<file path="config.mk">
export PLATFORM = asap7
export DESIGN_NAME = loctag_mac_sched_flat
export DESIGN_NICKNAME = d
export VERILOG_FILES = /design/src/rtl/loctag_mac_sched_if.sv /design/src/rtl/loctag_mac_sched.sv /design/src/flat_wrapper.sv
export SDC_FILE = /design/constraint.sdc
export NUM_CORES = 1
export LEC_CHECK = 0
export BUFFER_PORTS_ARGS = -buffer_cell BUFx2_ASAP7_75t_R
export CORE_MARGIN = 1
export CORE_UTILIZATION = 35
export CORNER = WC
export DETAILED_ROUTE_END_ITERATION = 6
export GPL_ROUTABILITY_DRIVEN = 0
export GPL_TIMING_DRIVEN = 0
export PLACE_DENSITY_LB_ADDON = 0.08
export RECOVER_POWER = 25
export SYNTH_ARGS = -nofsm -noshare
export SYNTH_HDL_FRONTEND = slang
export SYNTH_SLANG_ARGS = --single-unit
</file>
<file path="constraint.sdc">
# times in ps, capacitances in fF
create_clock -name clk -period 700 [get_ports clk]
set_clock_uncertainty 20 [all_clocks]
set_input_delay 70 -clock clk [delete_from_list [all_inputs] [get_ports clk]]
set_output_delay 70 -clock clk [all_outputs]
set_load 0.5 [all_outputs]
</file>
<file path="src/rtl/loctag_mac_sched_if.sv">
`default_nettype none
// ============================================================================
// Module   : loctag_mac_sched_if
// Brief    : Handshake bundle between the reader front-end/modulator and the
//            LocTag slotted-ALOHA MAC scheduler.
// Revision : 1.0 - initial release
// ============================================================================
interface loctag_mac_sched_if;
    logic       frame_start;
    logic [2:0] q_in;
    logic       slot_tick;
    logic       reply_done;
    logic       ack;
    logic       rearm;
    logic       tx_grant;
    logic       acked;
    logic [7:0] slot_cnt;
    logic [7:0] collision_cnt;
    logic [2:0] state_o;

    modport master (
        output frame_start, q_in, slot_tick, reply_done, ack, rearm,
        input  tx_grant, acked, slot_cnt, collision_cnt, state_o
    );

    modport slave (
        input  frame_start, q_in, slot_tick, reply_done, ack, rearm,
        output tx_grant, acked, slot_cnt, collision_cnt, state_o
    );
endinterface
`default_nettype wire

</file>
<file path="src/rtl/loctag_mac_sched.sv">
`default_nettype none
// ============================================================================
// Module   : loctag_mac_sched
// Brief    : Framed slotted-ALOHA scheduler; picks the reply slot from an LFSR
//            and grants the modulator, re-drawing after a lost acknowledgement.
// Revision : 1.0 - initial release
// ============================================================================
module loctag_mac_sched #(
    parameter int          Q_MAX          = 4,
    parameter int          CLK_PER_US     = 50,
    parameter int          ACK_TIMEOUT_US = 200,
    parameter logic [15:0] LFSR_SEED      = 16'hACE1
) (
    input  logic              clk,
    input  logic              reset,
    loctag_mac_sched_if.slave mac
);

    localparam int          c_timeout_cyc = ACK_TIMEOUT_US * CLK_PER_US;
    localparam int          c_tmr_w       = (c_timeout_cyc < 2) ? 1 : $clog2(c_timeout_cyc + 1);
    localparam logic [c_tmr_w-1:0] c_tmr_last = c_tmr_w'(c_timeout_cyc - 1);
    localparam logic [c_tmr_w-1:0] c_tmr_max  = '1;
    localparam logic [2:0]  c_q_max       = (Q_MAX > 7) ? 3'd7 : 3'(Q_MAX);
    localparam logic [15:0] c_seed        = (LFSR_SEED == 16'h0000) ? 16'h0001 : LFSR_SEED;
    localparam logic [15:0] c_lfsr_taps   = 16'hB400;

    typedef enum logic [2:0] {
        S_IDLE     = 3'd0,
        S_ARB      = 3'd1,
        S_REPLY    = 3'd2,
        S_WAIT_ACK = 3'd3,
        S_ACKED    = 3'd4
    } state_t;

    state_t               r_state;
    logic [15:0]          r_lfsr;
    logic [2:0]           r_q;
    logic [7:0]           r_slot_cnt;
    logic [7:0]           r_coll;
    logic [c_tmr_w-1:0]   r_timer;
    logic                 r_tx_grant;
    logic                 r_acked;

    state_t               w_state_nxt;
    logic [7:0]           w_slot_nxt;
    logic [7:0]           w_coll_nxt;
    logic [2:0]           w_q_nxt;
    logic [c_tmr_w-1:0]   w_timer_nxt;
    logic [15:0]          w_lfsr_nxt;
    logic [2:0]           w_q_eff;
    logic [7:0]           w_draw_new;
    logic [7:0]           w_draw_old;
    logic [7:0]           w_draw;
    logic                 w_do_draw;
    logic                 w_fs_ok;
    logic                 w_timeout;

    function automatic logic [7:0] f_mask(input logic [2:0] q);
        return ~(8'hFF << q);
    endfunction

    assign w_q_eff    = (mac.q_in > c_q_max) ? c_q_max : mac.q_in;
    assign w_draw_new = r_lfsr[7:0] & f_mask(w_q_eff);
    assign w_draw_old = r_lfsr[7:0] & f_mask(r_q);
    assign w_lfsr_nxt = r_lfsr[0] ? ((r_lfsr >> 1) ^ c_lfsr_taps) : (r_lfsr >> 1);
    assign w_timeout  = (r_state == S_WAIT_ACK) && (r_timer == c_tmr_last);
    assign w_fs_ok    = mac.frame_start &&
                        (r_state inside {S_IDLE, S_ARB, S_REPLY, S_WAIT_ACK});

    always_comb begin
        w_state_nxt = r_state;
        w_slot_nxt  = r_slot_cnt;
        w_coll_nxt  = r_coll;
        w_q_nxt     = r_q;
        w_do_draw   = 1'b0;
        w_draw      = w_draw_old;

        // A new frame overrides everything except ACKED; it also aborts a grant.
        if (w_fs_ok) begin
            w_q_nxt   = w_q_eff;
            w_draw    = w_draw_new;
            w_do_draw = 1'b1;
        end else begin
            case (r_state)
                S_IDLE: ;
                S_ARB: begin
                    if (mac.slot_tick) begin
                        w_slot_nxt = r_slot_cnt - 8'd1;
                        if (r_slot_cnt == 8'd1) begin
                            w_state_nxt = S_REPLY;
                        end
                    end
                end
                S_REPLY: begin
                    if (mac.reply_done || mac.slot_tick) begin
                        w_state_nxt = S_WAIT_ACK;
                    end
                end
                S_WAIT_ACK: begin
                    if (mac.ack) begin
                        w_state_nxt = S_ACKED;
                    end else if (mac.slot_tick || w_timeout) begin
                        if (r_coll != 8'hFF) begin
                            w_coll_nxt = r_coll + 8'd1;
                        end
                        w_do_draw = 1'b1;
                    end
                end
                S_ACKED: begin
                    if (mac.rearm) begin
                        w_state_nxt = S_IDLE;
                        w_slot_nxt  = 8'd0;
                        w_coll_nxt  = 8'd0;
                        w_q_nxt     = 3'd0;
                    end
                end
                default: w_state_nxt = S_IDLE;
            endcase
        end

        if (w_do_draw) begin
            if (w_draw == 8'd0) begin
                w_state_nxt = S_REPLY;
                w_slot_nxt  = 8'd0;
            end else begin
                w_state_nxt = S_ARB;
                w_slot_nxt  = w_draw;
            end
        end
    end

    // Timer restarts whenever WAIT_ACK is entered and saturates rather than wraps.
    always_comb begin
        w_timer_nxt = '0;
        if ((r_state == S_WAIT_ACK) && (w_state_nxt == S_WAIT_ACK)) begin
            w_timer_nxt = (r_timer == c_tmr_max) ? r_timer : r_timer + 1'b1;
        end
    end

    always_ff @(posedge clk) begin
        if (reset) begin
            r_state    <= S_IDLE;
            r_lfsr     <= c_seed;
            r_q        <= 3'd0;
            r_slot_cnt <= 8'd0;
            r_coll     <= 8'd0;
            r_timer    <= '0;
            r_tx_grant <= 1'b0;
            r_acked    <= 1'b0;
        end else begin
            r_state    <= w_state_nxt;
            r_lfsr     <= w_lfsr_nxt;
            r_q        <= w_q_nxt;
            r_slot_cnt <= w_slot_nxt;
            r_coll     <= w_coll_nxt;
            r_timer    <= w_timer_nxt;
            r_tx_grant <= (w_state_nxt == S_REPLY);
            r_acked    <= (w_state_nxt == S_ACKED);
        end
    end

    assign mac.tx_grant      = r_tx_grant;
    assign mac.acked         = r_acked;
    assign mac.slot_cnt      = r_slot_cnt;
    assign mac.collision_cnt = r_coll;
    assign mac.state_o       = r_state;

endmodule
`default_nettype wire

</file>
<file path="src/flat_wrapper.sv">
// flat-port wrapper written by rule: the top's interface ports become plain ports
module loctag_mac_sched_flat 
#(
    parameter int          Q_MAX          = 4,
    parameter int          CLK_PER_US     = 50,
    parameter int          ACK_TIMEOUT_US = 200,
    parameter logic [15:0] LFSR_SEED      = 16'hACE1
)
  (clk, reset, mac_frame_start, mac_q_in, mac_slot_tick, mac_reply_done, mac_ack, mac_rearm, mac_tx_grant, mac_acked, mac_slot_cnt, mac_collision_cnt, mac_state_o);
  loctag_mac_sched_if mac_i ();
  input  logic clk;
  input  logic reset;
  input wire logic [$bits(mac_i.frame_start)-1:0] mac_frame_start;
  input wire logic [$bits(mac_i.q_in)-1:0] mac_q_in;
  input wire logic [$bits(mac_i.slot_tick)-1:0] mac_slot_tick;
  input wire logic [$bits(mac_i.reply_done)-1:0] mac_reply_done;
  input wire logic [$bits(mac_i.ack)-1:0] mac_ack;
  input wire logic [$bits(mac_i.rearm)-1:0] mac_rearm;
  output wire logic [$bits(mac_i.tx_grant)-1:0] mac_tx_grant;
  output wire logic [$bits(mac_i.acked)-1:0] mac_acked;
  output wire logic [$bits(mac_i.slot_cnt)-1:0] mac_slot_cnt;
  output wire logic [$bits(mac_i.collision_cnt)-1:0] mac_collision_cnt;
  output wire logic [$bits(mac_i.state_o)-1:0] mac_state_o;
  assign mac_i.frame_start = mac_frame_start;
  assign mac_i.q_in = mac_q_in;
  assign mac_i.slot_tick = mac_slot_tick;
  assign mac_i.reply_done = mac_reply_done;
  assign mac_i.ack = mac_ack;
  assign mac_i.rearm = mac_rearm;
  assign mac_tx_grant = mac_i.tx_grant;
  assign mac_acked = mac_i.acked;
  assign mac_slot_cnt = mac_i.slot_cnt;
  assign mac_collision_cnt = mac_i.collision_cnt;
  assign mac_state_o = mac_i.state_o;
  loctag_mac_sched #(.Q_MAX(Q_MAX), .CLK_PER_US(CLK_PER_US), .ACK_TIMEOUT_US(ACK_TIMEOUT_US), .LFSR_SEED(LFSR_SEED)) u_core (.clk(clk), .reset(reset), .mac(mac_i));
endmodule
</file>
==> run_results.csv, run 1 <==
group,metric,value,unit
floorplanning,rows,40,
placement,detailed_place_hpwl,627,µm
clock_tree,cts_buffer_depth,2,
routing,first_iter_violations,52,
global_route,grt_pass1_wl,1340,µm
floorplanning,start_util,35.7,%
sta,post-route-period-util,80.9,%
layout,final_common_cell,"DFFHQNx1",
global_route,grt_pass1_vias,2733,
layout,n_fill_cell,608,
sta,max_slew_margin,65.3,%
worst_setup_path,ff2ff_path_depth,8,
routing,wire_per_inst,1.87,µm
routing,postRouteAntennaNets,0,
synth,synth_area,42.0,µm²
worst_setup_path,crit_path_end_kind,"register",
global_route,grt_most_used_layer,"M2",
worst_setup_path,worstPathCellList,"OR3x1 -> OR4x1 -> OA211x2 -> OR4x1 -> BUFx6f -> NOR2x1 -> AO32x1 -> BUFx3",
routing,vias,2989,
synth,ys_types,38,
synth,ys_ff_latch,53,
synth,ys_warn_count,1,
routing,drc,0,
routing,drt_wl_total,838,µm
sta,finalHoldViolCount,0,
run_status,status,"completed",
worst_setup_path,slowest_stage,"DFFHQNx1",
synth,async_flop_share,0,%
sta,report.final.slew_viol_count,0,
floorplanning,coreArea,118,µm²
sta,tns,0,ps
hold_path,hold_class,"in -> reg",
global_route,globalRoutem2Util,14.6,%
sta,max_slew.worst_pin.slew,111,ps
layout,final_cell_mix,"DFFHQNx1, BUFx2, INVx1",
hold_path,min_delay_worst_endpoint,"u_core.mac.slot_cnt[1]",
worst_setup_path,critPathLaunchType,"register",
hold_path,worst_hold_path.num_cells,3,
layout,area_growth,13.9,%
worst_setup_path,crit_path_frequent_cell,"OR4x1",
worst_setup_path,critPathTopFamily,"simple AND/OR/NAND/NOR gates",
floorplanning,fp.dieW,13.0,µm
worst_setup_path,reg2reg_to,"u_core.mac.collision_cnt[6]",
clock_tree,cts-root-buf,"BUFx4",
global_route,grt.total_usage,6.30,%
routing,firstDrtPassIters,4,
worst_setup_path,r2r_setup_slack,134,ps
worst_setup_path,crit_type,"reg -> reg",
sta,rsz0062_at_grt,"no",
sta,period_minus_slack,566,ps
power,p_total,0.144,mW
clock_tree,cts_tree,"built",
global_route,overflow,0,
power,max-vdd-ir-drop,1430,µV
floorplanning,dieArea,168,µm²
synth,synth_ff_type,"DFFHQNx1",
sta,max_freq,1770,MHz
placement,io_buffers,30,
floorplanning,pin_count,31,
global_route,grt_start_max_net_pins,20,
layout,n_antenna_cell,0,
routing,viasPerCell,6.66,
layout,layout.nets,378,
clock_tree,ctsResizeCount,0,
sta,setup_viol_count_final,0,
worst_setup_path,path_buf_inv,2,
worst_setup_path,cp.arrival,619,ps
global_route,m3_usage,12.1,%
clock_tree,cts_buffers,5,
worst_setup_path,critPathMaxStageDelay,123,ps
synth,syn-num-nets,339,
layout,multi_input_area,22.6,µm²
synth,synth.avg_cell_area,0.128,µm²
synth,syn_inst,329,
clock_tree,clock_sinks,53,
clock_tree,h-tree-depth,2,
power,cellPowerDensity,3020,nW/µm²
global_route,grt_use_m4,2.03,%
worst_setup_path,crit_fanout,10,
flow_run,drv_cap,0,
floorplanning,chipHeight,13.0,µm
layout,drive_gt1_share,33.3,%
worst_setup_path,required,752,ps
power,leakagePower,572,nW
layout,register_area,15.5,µm²
synth,yosysSeqAreaShare,36.8,%
clock_tree,clk_latency,92,ps
hold_path,hold_path.startpoint,"mac_frame_start",
worst_setup_path,timing.rr.start,"u_core.r_timer[13]",
clock_tree,path_clk_slew,54,ps
==> area by class of cell <==
class / count / share of cell area, %
Timing Repair Buffer: 32 / 4.87
Clock buffer: 5 / 1.07
Multi-Input combinational cell: 216 / 47.2
Clock inverter: 3 / 1.61
Tap cell: 80 / 4.87
Sequential cell: 53 / 32.3
Buffer: 29 / 5.18
Inverter: 31 / 2.95
==> per-stage QoR <==
stage / std cells / util [%] / cell area [µm²] / worst slack [ps] / hold slack (ps)
after floorplan: 329 / - / 42.0 / 174 / 47.4
after global placement: 439 / 39.5 / 46.6 / 138 / 48.5
after detailed placement: 439 / 39.5 / 46.6 / 137 / 48.4
after CTS: 448 / 40.7 / 47.9 / 130 / 0.868
after global routing: 449 / 40.6 / 47.9 / 112 / 2.07
final: 449 / 40.6 / 47.9 / 134 / 3.97
==> worst max path at each step <==
stage	start	end	slack, ps	depth (start not counted)
2_1_floorplan	u_core.r_timer[13]	u_core.mac.collision_cnt[6]	174	8
3_3_place_gp	u_core.r_timer[13]	u_core.mac.collision_cnt[6]	138	8
3_5_place_dp	u_core.r_timer[13]	u_core.mac.collision_cnt[6]	137	8
4_1_cts	u_core.r_timer[13]	u_core.mac.collision_cnt[6]	130	8
5_1_grt	u_core.r_timer[13]	u_core.mac.collision_cnt[6]	112	8
6_report	u_core.r_timer[13]	u_core.mac.collision_cnt[6]	134	8
==> logic make-up after synthesis <==
| family | share of synthesized area [%] |
|---|---|
| AO/OA/AOI/OAI | 19.6 |
| XOR/XNOR | 3.43 |
| buffers and inverters | 9.54 |
| flip-flops | 36.8 |
| AND/OR/NAND/NOR | 30.6 |
==> Yosys cell counts, types with 8 or more instances <==
cell type,number,area share (%)
BUFx2,18,3.1
INVx1,28,2.9
AND3x1,19,4.0
AND2x2,13,2.7
OR4x1,8,1.9
NAND2x1,27,5.6
OAI21x1,8,2.2
AO21x1,17,3.5
OA211x2,10,2.8
OA21x2,11,2.7
OR3x1,26,5.4
AO221x1,8,2.8
NOR2x1,16,3.3
DFFHQNx1,53,37
==> tightest hold or removal path: stages <==
cell     delay, ps
BUFx2           25
AO32x1          37
AOI21x1         14
==> metal layers <==
layer | routed length (µm) | part of all wire [%]
M6 | 0 | 0
M3 | 402 | 48
M5 | 25 | 3.0
M2 | 369 | 44
M4 | 41 | 4.9
M7 | 0 | 0
==> where the power goes <==
| part | switching (mW) | leakage, nW | internal (mW) |
|---|---|---|---|
| registers | 0.00263 | 145 | 0.0740 |
| clock network | 0.0271 | 14.3 | 0.0131 |
| logic | 0.0127 | 413 | 0.0142 |
| total | 0.0424 | 572 | 0.101 |
==> flip-flops by register name, indices dropped and copies added, names as in the netlist <==
signal and flops:
u_core.mac.acked 1, u_core.mac.collision_cnt 8, u_core.mac.slot_cnt 8, u_core.mac.state_o 2, u_core.mac.tx_grant 1, u_core.r_lfsr 16, u_core.r_q 3, u_core.r_timer 14
==> repair_timing <==
| action | in CTS | in global routing |
|---|---|---|
| hold buffers | 1 | 1 |
| setup buffers | 0 | 0 |
| endpoints found under the hold margin | 2 | 1 |
(Power assumes the default switching activity.)
==> run 2, diff against run 1 <==
--- a/config.mk
+++ b/config.mk
@@ -5,6 +5,7 @@
 export SDC_FILE = /design/constraint.sdc
 export NUM_CORES = 1
 export LEC_CHECK = 0
+export ABC_AREA = 1
 export BUFFER_PORTS_ARGS = -buffer_cell BUFx2_ASAP7_75t_R
 export CORE_MARGIN = 1
 export CORE_UTILIZATION = 35
==> constraint.sdc (replaced) <==
# times in ps, capacitances in fF
create_clock -name clk -period 490 [get_ports clk]
set_clock_uncertainty 20 [all_clocks]
set_input_delay 49 -clock clk [delete_from_list [all_inputs] [get_ports clk]]
set_output_delay 49 -clock clk [all_outputs]
set_load 0.5 [all_outputs]
==> run 2 against run 1 <==
Net effect: cell count rose by 12%; critical path type unchanged; sequential power rose by 41%; register-to-register slack got worse by 110 ps; critical path depth rose by 1.
==> run_results.csv, run 2 <==
group,metric,value,unit
routing,wire_per_inst,1.69,µm
synth,ys_types,31,
worst_setup_path,crit_end,"u_core.mac.state_o[0]",
worst_setup_path,cp.arrival,520,ps
run_status,status,"completed",
hold_path,hold_class,"in -> reg",
worst_setup_path,crit_type,"reg -> reg",
synth,ys_warn_count,1,
power,leakagePower,655,nW
worst_setup_path,required,544,ps
worst_setup_path,path_depth,9,
sta,setup_viol_count_final,0,
placement,detailed_place_hpwl,662,µm
worst_setup_path,critPathLaunchType,"register",
global_route,grt_pass1_wl,1400,µm
sta,period_minus_slack,466,ps
synth,syn-num-nets,380,
placement,place_inst,484,
power,power_switching,0.0581,mW
layout,regMostFlops,"u_core.r_lfsr",
sta,finalHoldViolCount,0,
sta,max_slew.worst_pin.slew,182,ps
placement,io_buffers,30,
clock_tree,cts_buffers,5,
clock_tree,clk_latency,88,ps
layout,largest_reg_flops,16,
worst_setup_path,critPathTopFamily,"simple AND/OR/NAND/NOR gates",
layout,largestRegisters,"u_core.r_lfsr: 16 flops, u_core.r_timer: 14 flops",
layout,final_cell_mix,"INVx1, DFFHQNx1, AOI21x1",
power,p_total,0.225,mW
synth,synth_top_area_share,33.1,%
power,clkPwrFrac,34.6,%
clock_tree,cts_buffer_depth,2,
power,max-vdd-ir-drop,1700,µV
synth,syn_inst,370,
routing,drt_wl_total,852,µm
routing,postRouteAntennaNets,0,
routing,drc,0,
worst_setup_path,r2r_setup_slack,24,ps
synth,yosys.area.top_type,"DFFHQNx1",
worst_setup_path,reg2reg_to,"u_core.mac.state_o[0]",
global_route,grt_pass1_vias,2941,
worst_setup_path,crit_fanout,10,
floorplanning,rows,42,
sta,post-route-period-util,95.0,%
layout,multi_input_area,27.2,µm²
global_route,grt.total_usage,6.17,%
worst_setup_path,critPathMaxStageDelay,88,ps
floorplanning,start_util,35.8,%
sta,rsz0062_at_grt,"no",
sta,max_freq,2150,MHz
layout,register_area,15.5,µm²
power,switching_share,25.9,%
routing,viasPerCell,5.92,
clock_tree,path_clk_slew,46,ps
synth,async_flop_share,0,%
synth,synth_ff_type,"DFFHQNx1",
routing,vias,2991,
synth,netlist_top_cells_count,"INVx1, DFFHQNx1, AOI21x1",
synth,yosysSeqAreaShare,33.1,%
sta,max_slew_margin,43.2,%
power,pwr-share-seq,48.2,%
synth,synthTopCellsByArea,"DFFHQNx1, AOI21x1, NAND2x1",
synth,ys_ff_latch,53,
clock_tree,clock_sinks,53,
floorplanning,fp.dieW,13.5,µm
flow_run,drv_cap,0,
worst_setup_path,ff2ff_path_depth,9,
routing,firstDrtPassIters,2,
worst_setup_path,startpoint,"u_core.mac.acked",
worst_setup_path,timing.rr.start,"u_core.mac.acked",
layout,n_fill_cell,713,
layout,layout.nets,430,
sta,report.final.slew_viol_count,0,
worst_setup_path,worstPathCellList,"BUFx12 -> NAND2x1 -> BUFx2 -> OAI21x1 -> NOR2x1 -> NOR3x1 -> NAND3x1 -> AND2x2 -> OA21x2",
floorplanning,dieArea,183,µm²
worst_setup_path,crit_path_end_kind,"register",
floorplanning,coreArea,130,µm²
synth,synth.avg_cell_area,0.126,µm²
power,p_comb_share,17.1,%
routing,first_iter_violations,20,
worst_setup_path,slowest_stage,"DFFHQNx1",
floorplanning,pin_count,31,
layout,final_cells,505,
synth,synth_area,46.7,µm²
layout,drive_gt1_share,27.1,%
power,cellPowerDensity,4180,nW/µm²
layout,area_growth,15.3,%
clock_tree,cts_tree,"built",
worst_setup_path,path_buf_inv,2,
layout,n_antenna_cell,0,
clock_tree,cts-root-buf,"BUFx4",
global_route,overflow,0,
power,internal_power,0.166,mW
global_route,grt_start_max_net_pins,17,
floorplanning,chipHeight,13.5,µm
synth,yosysMostFrequentCell,"INVx1",
clock_tree,h-tree-depth,2,
-- run 2: cell type report --
class,instances,share of cell area [%]
flip-flops and latches,53,28.7
inverters,59,5.17
plain buffers,8,2.09
clock buffers,8,2.52
multi-input cells,249,50.6
well taps,84,4.55
repair buffers,44,6.37
-- run 2: worst min path at each step --
stage / from / to / slack [ps] / cells past startpoint
5_1_grt: mac_rearm / u_core.mac.acked / 4 / 4
3_5_place_dp: u_core.r_lfsr[12] / u_core.r_lfsr[11] / 48 / 1
2_1_floorplan: mac_rearm / u_core.mac.acked / 46 / 2
3_3_place_gp: u_core.r_lfsr[7] / u_core.r_lfsr[6] / 48 / 1
4_1_cts: mac_rearm / u_core.mac.acked / 2 / 4
6_report: mac_rearm / u_core.r_q[2] / 7 / 4
-- run 2: repair_timing --
item | 4_1_cts | 5_1_grt
setup buffers | 7 | 5
gates resized for setup | 1 | 2
endpoints found under the hold margin | 4 | 0
setup endpoints to repair | 24 | 9
pin swaps | 1 | 0
hold buffers | 2 | 0
-- run 2: per-stage QoR --
| step | TNS [ps] | setup WS (ps) | hold slack [ps] | utilization (%) | cell area [µm²] |
|---|---|---|---|---|---|
| finish | 0 | 24.5 | 6.81 | 41.3 | 53.8 |
| global route | 0 | 3.63 | 3.71 | 41.3 | 53.8 |
| CTS | 0 | 4.46 | 2.47 | 41.0 | 53.5 |
| detailed placement | -515 | -25.2 | 48.1 | 39.3 | 51.3 |
| global placement | -471 | -27.0 | 47.9 | 39.3 | 51.3 |
| floorplan | 0 | 11.0 | 46.3 | - | 46.7 |
-- run 2: power groups by stage --
stage	sequential [mW]	clock [mW]	combinational, mW
detailed placement	0.113	0	0.0375
global route	0.109	0.0831	0.0410
finish	0.108	0.0778	0.0385
CTS	0.108	0.0802	0.0391
floorplan	0.112	0	0.0305
global placement	0.113	0	0.0375
-- run 2: cell families after synthesis --
group,after synthesis,synth area share [%]
buffers and inverters,68,8.72
DFF,53,33.1
xor gates and xnor gates,16,5.50
AOI/OAI and AO/OA,95,23.3
and+or+nand+nor,138,29.4
-- run 2: worst reg2reg max path, stage delays in order (launching register included) --
cell and delay, ps:
DFFHQNx1 88, BUFx12 48, NAND2x1 24, BUFx2 62, OAI21x1 43, NOR2x1 35, NOR3x1 34, NAND3x1 31
AND2x2 37, OA21x2 29
-- run 2: metal layers --
| layer | wire [µm] | global-route usage, % | part of all wire, % | vias to the layer above |
|---|---|---|---|---|
| M1 | - | - | - | 1275 |
| M3 | 382 | 11.1 | 45 | 63 |
| M7 | 0 | 0 | 0 | - |
| M4 | 41 | 2.27 | 4.8 | 18 |
| M5 | 18 | 1.62 | 2.1 | 0 |
| M2 | 409 | 15.3 | 48 | 1635 |
| M6 | 0 | 0 | 0 | 0 |
==> run 3, diff against run 2 <==
--- a/config.mk
+++ b/config.mk
@@ -7,6 +7,7 @@
 export LEC_CHECK = 0
 export ABC_AREA = 1
 export BUFFER_PORTS_ARGS = -buffer_cell BUFx2_ASAP7_75t_R
+export CORE_ASPECT_RATIO = 1.75
 export CORE_MARGIN = 1
 export CORE_UTILIZATION = 35
 export CORNER = WC
@@ -14,7 +15,7 @@
 export GPL_ROUTABILITY_DRIVEN = 0
 export GPL_TIMING_DRIVEN = 0
 export PLACE_DENSITY_LB_ADDON = 0.08
-export RECOVER_POWER = 25
+export RECOVER_POWER = 50
 export SYNTH_ARGS = -nofsm -noshare
 export SYNTH_HDL_FRONTEND = slang
 export SYNTH_SLANG_ARGS = --single-unit
==> run 3 against run 2 <==
Net effect: die area grew 0.99%; combinational power is essentially flat; worst setup slack lost 4.3 ps; critical path depth is the same; largest power group unchanged; final area grew 0.41%; global-route usage is essentially flat; routed wire length grew 3.1%; count of clock-buffer cells in the layout shrank 2; worst hold slack gained 1.1 ps; sequential cell count is the same; via count shrank 0.10%.
==> run_results.csv, run 3 (synthesis results as in run 2) <==
group,metric,value,unit
worst_setup_path,crit_fanout,10,
sta,period_minus_slack,470,ps
floorplanning,start_util,35.5,%
routing,wire_per_inst,1.65,µm
layout,drive_gt1_share,26.9,%
routing,vias,2988,
global_route,grt_start_max_net_pins,16,
routing,drt_wl_total,878,µm
clock_tree,cts_buffer_depth,2,
layout,n_fill_cell,699,
layout,final_cell_mix,"INVx1, DFFHQNx1, AOI21x1",
clock_tree,path_clk_slew,44,ps
layout,largest_reg_flops,16,
power,p_comb_share,19.1,%
placement,io_buffers,30,
power,cellPowerDensity,3740,nW/µm²
worst_setup_path,cp.arrival,521,ps
floorplanning,fp.dieW,10.7,µm
floorplanning,dieArea,185,µm²
layout,area_growth,15.8,%
sta,max_slew_margin,42.8,%
flow_run,drv_cap,0,
global_route,grt.total_usage,6.12,%
routing,viasPerCell,5.62,
worst_setup_path,crit_path_end_kind,"register",
worst_setup_path,critPathTopFamily,"simple AND/OR/NAND/NOR gates",
sta,post-route-period-util,95.9,%
clock_tree,clk_latency,87,ps
routing,drc,0,
placement,detailed_place_hpwl,690,µm
power,max-vdd-ir-drop,1500,µV
floorplanning,rows,56,
floorplanning,coreArea,131,µm²
layout,final_cells,532,
power,switching_share,28.4,%
power,pwr-share-seq,53.6,%
hold_path,hold_class,"in -> reg",
worst_setup_path,path_buf_inv,2,
power,clkPwrFrac,27.2,%
worst_setup_path,critPathLaunchType,"register",
worst_setup_path,critPathMaxStageDelay,88,ps
layout,largestRegisters,"u_core.r_lfsr: 16 flops, u_core.r_timer: 14 flops",
worst_setup_path,worstPathCellList,"BUFx12 -> NAND2x1 -> BUFx2 -> OAI21x1 -> NOR2x1 -> NOR3x1 -> NAND3x1 -> AND2x2 -> OA21x2",
sta,rsz0062_at_grt,"no",
floorplanning,pin_count,31,
clock_tree,cts_tree,"built",
placement,place_inst,512,
sta,report.final.slew_viol_count,0,
worst_setup_path,required,541,ps
routing,first_iter_violations,37,
sta,setup_viol_count_final,0,
worst_setup_path,slowest_stage,"DFFHQNx1",
routing,firstDrtPassIters,2,
sta,max_freq,2130,MHz
layout,regMostFlops,"u_core.r_lfsr",
power,power_switching,0.0575,mW
routing,postRouteAntennaNets,0,
sta,finalHoldViolCount,0,
power,leakagePower,639,nW
floorplanning,chipHeight,17.3,µm
sta,max_slew.worst_pin.slew,183,ps
global_route,grt_pass1_vias,3019,
clock_tree,cts-root-buf,"BUFx4",
clock_tree,clock_sinks,53,
clock_tree,cts_buffers,5,
run_status,status,"completed",
clock_tree,h-tree-depth,2,
global_route,grt_pass1_wl,1440,µm
power,internal_power,0.144,mW
layout,n_antenna_cell,0,
global_route,overflow,0,
power,p_total,0.202,mW
layout,layout.nets,430,
worst_setup_path,crit_type,"reg -> reg",
==> run 3: changes by cell type in the layout (fill, tap and decap cells not counted) <==
cell	previous run	this run
BUFx2	42	44
BUFx10	2	1
BUFx3	5	3
INVx3	1	2
BUFx24	1	0
==> run 3: per-layer routing <==
metal / global-route usage (%) / up-vias / routed length, µm
M1: - / 1274 / -
M2: 12.3 / 1638 / 337
M3: 14.0 / 58 / 487
M4: 1.23 / 18 / 28
M5: 1.85 / 0 / 25
M6: 0 / 0 / 0
M7: 0 / - / 0
==> run 3: final cells by class <==
class	count	area [µm²]	share of cell area, %
plain buffers	8	1.12	2.08
flip-flops and latches	53	15.5	28.6
multi-input cells	249	27.2	50.4
clock buffers	6	0.714	1.32
repair buffers	44	3.40	6.29
inverters	59	2.78	5.15
clock inverters	1	0.0729	0.135
well taps	112	3.27	6.04
==> run 3: worst reg2reg max path, delay by kind of cell (launching register included) <==
| family | cells | stage delay, ps |
|---|---|---|
| buffers and inverters | 2 | 113 |
| AO/OA/AOI/OAI | 2 | 73 |
| AND/OR/NAND/NOR | 5 | 162 |
| flip-flops | 1 | 88 |
==> run 3: path summary, 6_finish.rpt <==
check              startpoint                    end  slack (ps)  cells past startpoint
min               mac_q_in[1]          u_core.r_q[1]           8                      3
min reg2reg  u_core.r_lfsr[7]       u_core.r_lfsr[6]          48                      1
max          u_core.mac.acked  u_core.mac.state_o[0]          20                      9
max reg2reg  u_core.mac.acked  u_core.mac.state_o[0]          20                      9
==> run 3: power groups by stage <==
stage | clock network (mW) | registers [mW] | logic [mW]
after CTS | 0.0561 | 0.108 | 0.0391
final | 0.0550 | 0.108 | 0.0386
after floorplan | 0 | 0.112 | 0.0305
after global routing | 0.0589 | 0.109 | 0.0409
after global placement | 0 | 0.113 | 0.0376
after detailed placement | 0 | 0.113 | 0.0376
==> run 3: timing repair <==
item | 4_1_cts | 5_1_grt
hold endpoints to repair | 3 | 0
setup buffers | 8 | 5
cloned | 0 | 0
pin swaps | 1 | 1
gates resized for setup | 1 | 4
hold buffers | 1 | 0
setup endpoints to repair | 27 | 15
==> run 3: per-stage QoR <==
| stage | worst slack [ps] | utilization, % | setup TNS [ps] | instance area, µm² | hold WS, ps |
|---|---|---|---|---|---|
| after global placement | -29.7 | 39.6 | -590 | 52.1 | 48.3 |
| after floorplan | 11.0 | - | 0 | 46.7 | 46.3 |
| final | 20.1 | 41.1 | 0 | 54.0 | 7.87 |
| after global routing | 1.95 | 41.1 | 0 | 54.0 | 3.26 |
| after detailed placement | -34.3 | 39.6 | -670 | 52.1 | 47.8 |
| after CTS | 5.42 | 40.9 | 0 | 53.7 | 5.53 |
